**src/rtl/index_onehot_pkg.sv**
```systemverilog
// Shared types and helpers for the index-to-one-hot driver.
package index_onehot_pkg;

    typedef enum logic [1:0] {
        IDLE  = 2'd0,
        DRIVE = 2'd1,
        GAP   = 2'd2
    } drv_state_e;

    // Widest one-hot vector the decode helper can produce.
    localparam int ONEHOT_MAX = 256;

    // Decode idx to one-hot over 'width' outputs; out-of-range yields zero.
    function automatic logic [ONEHOT_MAX-1:0] idx_to_onehot(input logic [31:0] idx,
                                                           input int unsigned width);
        logic [ONEHOT_MAX-1:0] v;
        v = '0;
        if ((idx < width) && (idx < ONEHOT_MAX))
            v[idx[7:0]] = 1'b1;
        return v;
    endfunction

endpackage

```
**src/rtl/index_onehot_hold_cnt.sv**
```systemverilog
// Loadable down-counter shared by the hold and gap phases; flags the last cycle.
module index_onehot_hold_cnt #(
    parameter int CW = 2
) (
    input  logic          clk,
    input  logic          rst_n,
    input  logic          i_load,
    input  logic [CW-1:0] i_load_val,
    output logic          o_last
);

    logic [CW-1:0] r_cnt;

    // Counts down to 1 within a phase, then parks at 0 once the phase ends.
    always_ff @(posedge clk or negedge rst_n) begin
        if (!rst_n)
            r_cnt <= '0;
        else if (i_load)
            r_cnt <= i_load_val;
        else if (r_cnt != '0)
            r_cnt <= r_cnt - 1'b1;
    end

    assign o_last = (r_cnt == CW'(1));

endmodule

```
**src/rtl/index_onehot_driver.sv**
```systemverilog
// Accepts an encoded index, drives its one-hot decode for HOLD_CYCLES,
// then an optional all-zero gap of GAP_CYCLES before the next index.
module index_onehot_driver
    import index_onehot_pkg::*;
#(
    parameter  int NUM_OUT     = 4,
    parameter  int HOLD_CYCLES = 1,
    parameter  int GAP_CYCLES  = 0,
    localparam int IDX_W       = $clog2(NUM_OUT)
) (
    input  logic               clk,
    input  logic               rst_n,
    input  logic               in_valid,
    output logic               in_ready,
    input  logic [IDX_W-1:0]   in_idx,
    output logic [NUM_OUT-1:0] out_onehot,
    output logic               out_active,
    output logic               busy,
    output logic               err_oor
);

    localparam int MAX_CNT = (HOLD_CYCLES > GAP_CYCLES) ? HOLD_CYCLES : GAP_CYCLES;
    localparam int CW      = $clog2(MAX_CNT + 1);

    generate
        if (NUM_OUT < 2 || NUM_OUT > ONEHOT_MAX) begin : g_bad_num_out
            $error("index_onehot_driver: NUM_OUT must be in [2, ONEHOT_MAX]");
        end
        if (HOLD_CYCLES < 1) begin : g_bad_hold
            $error("index_onehot_driver: HOLD_CYCLES must be >= 1");
        end
        if (GAP_CYCLES < 0) begin : g_bad_gap
            $error("index_onehot_driver: GAP_CYCLES must be >= 0");
        end
    endgenerate

    drv_state_e          r_state, w_state_nxt;
    logic [NUM_OUT-1:0]  r_onehot, w_onehot_nxt, w_dec;
    logic                r_active, r_err;
    logic                w_last, w_load, w_acc, w_oor;
    logic [CW-1:0]       w_load_val;

    index_onehot_hold_cnt #(.CW(CW)) u_hold_cnt (
        .clk       (clk),
        .rst_n     (rst_n),
        .i_load    (w_load),
        .i_load_val(w_load_val),
        .o_last    (w_last)
    );

    // Ready depends only on registered state so upstream sees no comb loop.
    assign in_ready = (r_state == IDLE)
                    | ((r_state == DRIVE) & w_last & (GAP_CYCLES == 0))
                    | ((r_state == GAP) & w_last);

    assign w_acc = in_valid & in_ready;
    assign w_oor = (32'(in_idx) >= 32'(NUM_OUT));
    assign w_dec = NUM_OUT'(idx_to_onehot(32'(in_idx), NUM_OUT));

    always_comb begin
        w_state_nxt = r_state;
        w_load      = 1'b0;
        w_load_val  = CW'(HOLD_CYCLES);
        if (w_acc) begin
            if (w_oor) begin
                w_state_nxt = IDLE;
            end else begin
                w_state_nxt = DRIVE;
                w_load      = 1'b1;
            end
        end else begin
            case (r_state)
                DRIVE: if (w_last) begin
                    if (GAP_CYCLES > 0) begin
                        w_state_nxt = GAP;
                        w_load      = 1'b1;
                        w_load_val  = CW'(GAP_CYCLES);
                    end else begin
                        w_state_nxt = IDLE;
                    end
                end
                GAP:     if (w_last) w_state_nxt = IDLE;
                default: ;
            endcase
        end
    end

    // Out-of-range accepts decode to zero, so the vector simply clears.
    always_comb begin
        w_onehot_nxt = '0;
        if (w_acc)
            w_onehot_nxt = w_dec;
        else if (r_state == DRIVE && !w_last)
            w_onehot_nxt = r_onehot;
    end

    always_ff @(posedge clk or negedge rst_n) begin
        if (!rst_n) begin
            r_state  <= IDLE;
            r_onehot <= '0;
            r_active <= 1'b0;
            r_err    <= 1'b0;
        end else begin
            r_state  <= w_state_nxt;
            r_onehot <= w_onehot_nxt;
            r_active <= |w_onehot_nxt;
            r_err    <= w_acc & w_oor;
        end
    end

    assign out_onehot = r_onehot;
    assign out_active = r_active;
    assign err_oor    = r_err;
    assign busy       = (r_state != IDLE);

endmodule

```
**config.mk**
```make
export PLATFORM = ihp-sg13g2
export DESIGN_NAME = index_onehot_driver
export DESIGN_NICKNAME = d
export VERILOG_FILES = /design/src/rtl/index_onehot_pkg.sv /design/src/rtl/index_onehot_hold_cnt.sv /design/src/rtl/index_onehot_driver.sv
export SDC_FILE = /design/constraint.sdc
export NUM_CORES = 1
export LEC_CHECK = 0
export ABC_AREA = 1
export ABC_CLOCK_PERIOD_IN_PS = 1500
export BUFFER_PORTS_ARGS = -buffer_cell sg13g2_buf_2
export CAP_MARGIN = 20
export CORE_AREA = 18 18 81 84
export CTS_BUF_LIST = sg13g2_buf_4 sg13g2_buf_8
export DETAILED_ROUTE_END_ITERATION = 12
export DIE_AREA = 0 0 99 102
export GPL_TIMING_DRIVEN = 0
export MAX_ROUTING_LAYER = Metal4
export PLACE_DENSITY_LB_ADDON = 0.1
export SETUP_SLACK_MARGIN = 0.2
export SLEW_MARGIN = 20
export SYNTH_ARGS = -nofsm -noshare
export SYNTH_HDL_FRONTEND = slang
export SYNTH_SLANG_ARGS = --single-unit
```
**constraint.sdc**
```tcl
create_clock -name clk -period 1.5 [get_ports clk]
set_input_delay 0.15 -clock clk [delete_from_list [all_inputs] [get_ports clk]]
set_output_delay 0.15 -clock clk [all_outputs]
set_load 0.01 [all_outputs]
```
==> impl_metrics.py <==
metrics = {
    "outcome": {
        "status": "finished clean",
    },
    "power": {
        "netSwitchingFraction_pct": 20.7,
        "finalPower_uw": 538,
        "leakagePower_nw": 204,
        "p_int_uw": 427,
        "vdd_drop_max_mv": 4.34,
        "power.density_nw_per_um2": 713,
        "p_switching_uw": 111,
        "seqPwrFrac_pct": 58.7,
        "pwr-share-clk_pct": 22.0,
        "combPwrFrac_pct": 19.2,
    },
    "job": {
        "cap_violations": 0,
    },
    "final_layout": {
        "drive_gt1_share_pct": 49.1,
        "nets": 59,
        "final_cells": 53,
        "antenna_cells": 0,
        "syn_to_final_growth_pct": 24.6,
    },
    "timing": {
        "drv_fanout": 0,
        "maxSlewHeadroom_pct": 95.2,
        "setup_viol": 0,
        "fin_skew_ns": 0.00297,
        "rsz0062_at_grt": "false",
        "setup_slack_ns": 0.751,
        "fin_tns_setup_ns": 0,
        "layout_min_cycle_time_ns": 0.749,
        "hold_violations": 0,
        "layout_worst_path_cycle_share_pct": 49.9,
        "worstMarginPinSlew_ns": 0.120,
        "whs_ns": 0.198,
        "maxSlewViolCount": 0,
        "fmax_mhz": 1340,
    },
    "logic_synthesis": {
        "ys_seq_area_share_pct": 56.6,
        "synth_cell_type_count": 11,
        "ys_warn_count": 1,
        "netlist_area_um2": 606,
        "synth-seq-cells": 7,
        "syn_avg_cell_area_um2": 15.9,
        "synth_nets": 43,
        "syn_inst": 38,
    },
    "worst_setup_path": {
        "rr_startpoint": "r_state[0]",
        "reg2reg_depth": 7,
        "crit_arrival_ns": 0.60,
        "cp.depth": 2,
        "startpoint": "r_state[0]",
        "path_cells": "nand2_2, buf_2",
        "crit_path_end_kind": "primary output",
        "critPathMaxStageDelay_ns": 0.22,
        "crit_type": "register to primary output",
        "crit_slowest_cell": "dfrbpq_1",
        "crit_fanout": 5,
        "crit_required_ns": 1.35,
        "critPathLaunchType": "register",
        "critical-path-top-delay-family": "flip-flops",
        "path_buf_inv": 1,
    },
    "die": {
        "rows": 17,
        "die_w_um": 99,
        "die_y_um": 102,
        "die-area_um2": 10100,
        "n_tap_cell": 0,
        "initial_utilization_pct": 15.1,
        "coreArea_um2": 4010,
        "ioPinCount": 13,
    },
    "clocking": {
        "cts_buffers": 3,
        "clock_path_buffers": 2,
        "cts_num_sinks": 7,
        "cts_htree_levels": 1,
        "cts_resized": 0,
        "clk_latency_ns": 0.16,
        "ctsHoldBuffers": 0,
        "clk_pin_slew_ns": 0.03,
        "cts-root-buf": "buf_4",
        "postCtsSetupBuffers": 0,
        "tritoncts": "built",
    },
    "worst_hold_path": {
        "hp-start": "in_valid",
        "hold_path_depth": 3,
        "hold_class": "input port to register",
    },
    "drt": {
        "first_iter_violations": 3,
        "ant_nets": 0,
        "wl_um": 1120,
        "vias": 230,
        "drtPass1Iterations": 2,
        "vias_per_cell": 4.34,
        "drcViolationCount": 0,
        "wl_per_cell_um": 21.1,
    },
    "place": {
        "dp_cells": 49,
        "gp_congestion": 0.563,
        "io_buffer_count": 11,
        "hpwl_um": 926,
        "post-place-ws_ns": 0.771,
    },
    "global_routing": {
        "busiest_layer": "Metal2",
        "metal3_usage_pct": 2.97,
        "gr-total-overflow": 0,
        "grt.total_usage_pct": 2.53,
        "grt_max_degree": 8,
        "grtUsagemetal2_pct": 4.51,
        "grt_pass1_wl_um": 1820,
        "antenna_found_initial": 0,
        "grt_pass1_vias": 283,
        "grt_util_metal4_pct": 0,
    },
}
==> tightest hold or removal path: stages <==
cell    delay (ns)
buf_2         0.07
inv_1         0.05
nor2_2        0.04
==> path summary, 6_finish.rpt <==
check,to,slack [ns]
max,in_ready,0.75
min,u_hold_cnt.o_last,0.20
max reg2reg,out_active,0.79
min reg2reg,out_onehot[0],0.31
max in group asynchronous,u_hold_cnt.o_last,1.24
min in group asynchronous,out_active,0.24
==> metrics by stage <==
| stage | area (um^2) | util, % |
|---|---|---|
| 2_1_floorplan | 606 | - |
| 3_3_place_gp | 706 | 17.6 |
| 3_5_place_dp | 706 | 17.6 |
| 4_1_cts | 755 | 18.8 |
| 5_1_grt | 755 | 18.8 |
| 6_report | 755 | 18.8 |
==> cell families after synthesis <==
logic type    share of synthesized area [%]
simple gates                           34.4
other cells                            1.20
flops                                  56.6
buf+inv                                7.78
==> state kept, by name, summed over array words and instances, names as in the netlist <==
signal             flops
out_active             1
out_onehot             4
r_state                1
u_hold_cnt.o_last      1
==> final cells by class <==
cell class              instances  area, um^2
plain buffers                   1        7.26
tie cells                       1        7.26
flip-flops and latches          7         343
inverters                       6        39.9
clock buffers                   3        43.5
clock inverters                 1        5.44
repair buffers                 11        99.8
fillers                       306        3260
multi-input cells              23         209
==> per-layer routing <==
layer	wire length, um	up-vias
Metal3	472	0
Metal4	0	0
Metal1	-	145
Metal5	0	-
Metal2	648	85
==> power groups by stage <==
| stage | clock [mW] | sequential (mW) | combinational (mW) |
|---|---|---|---|
| after global routing | 0.131 | 0.320 | 0.119 |
| after detailed placement | 0 | 0.320 | 0.107 |
| after CTS | 0.123 | 0.317 | 0.108 |
| after global placement | 0 | 0.320 | 0.109 |
| final | 0.119 | 0.316 | 0.103 |
| after floorplan | 0 | 0.327 | 0.0484 |
==> Yosys cell counts (all sizes together) <==
master	n	area, um^2
nand2	13	120
dfrbpq	7	343
nor2	7	61.7
inv	6	39.9
nand3	3	27.2
buf	1	7.26
tielo	1	7.26
==> placed cells by master, fill, tap and decap left out, types with 3 or more instances in the layout <==
| cell type | synthesis | layout |
|---|---|---|
| nand2_1 | 6 | 6 |
| buf_4 | 0 | 3 |
| nand3_1 | 3 | 3 |
| buf_2 | 0 | 11 |
| nor2_2 | 3 | 3 |
| nor2_1 | 4 | 4 |
| dfrbpq_1 | 7 | 7 |
| inv_1 | 4 | 5 |
| nand2_2 | 7 | 7 |
No activity file was read; power rests on OpenSTA's default activity.
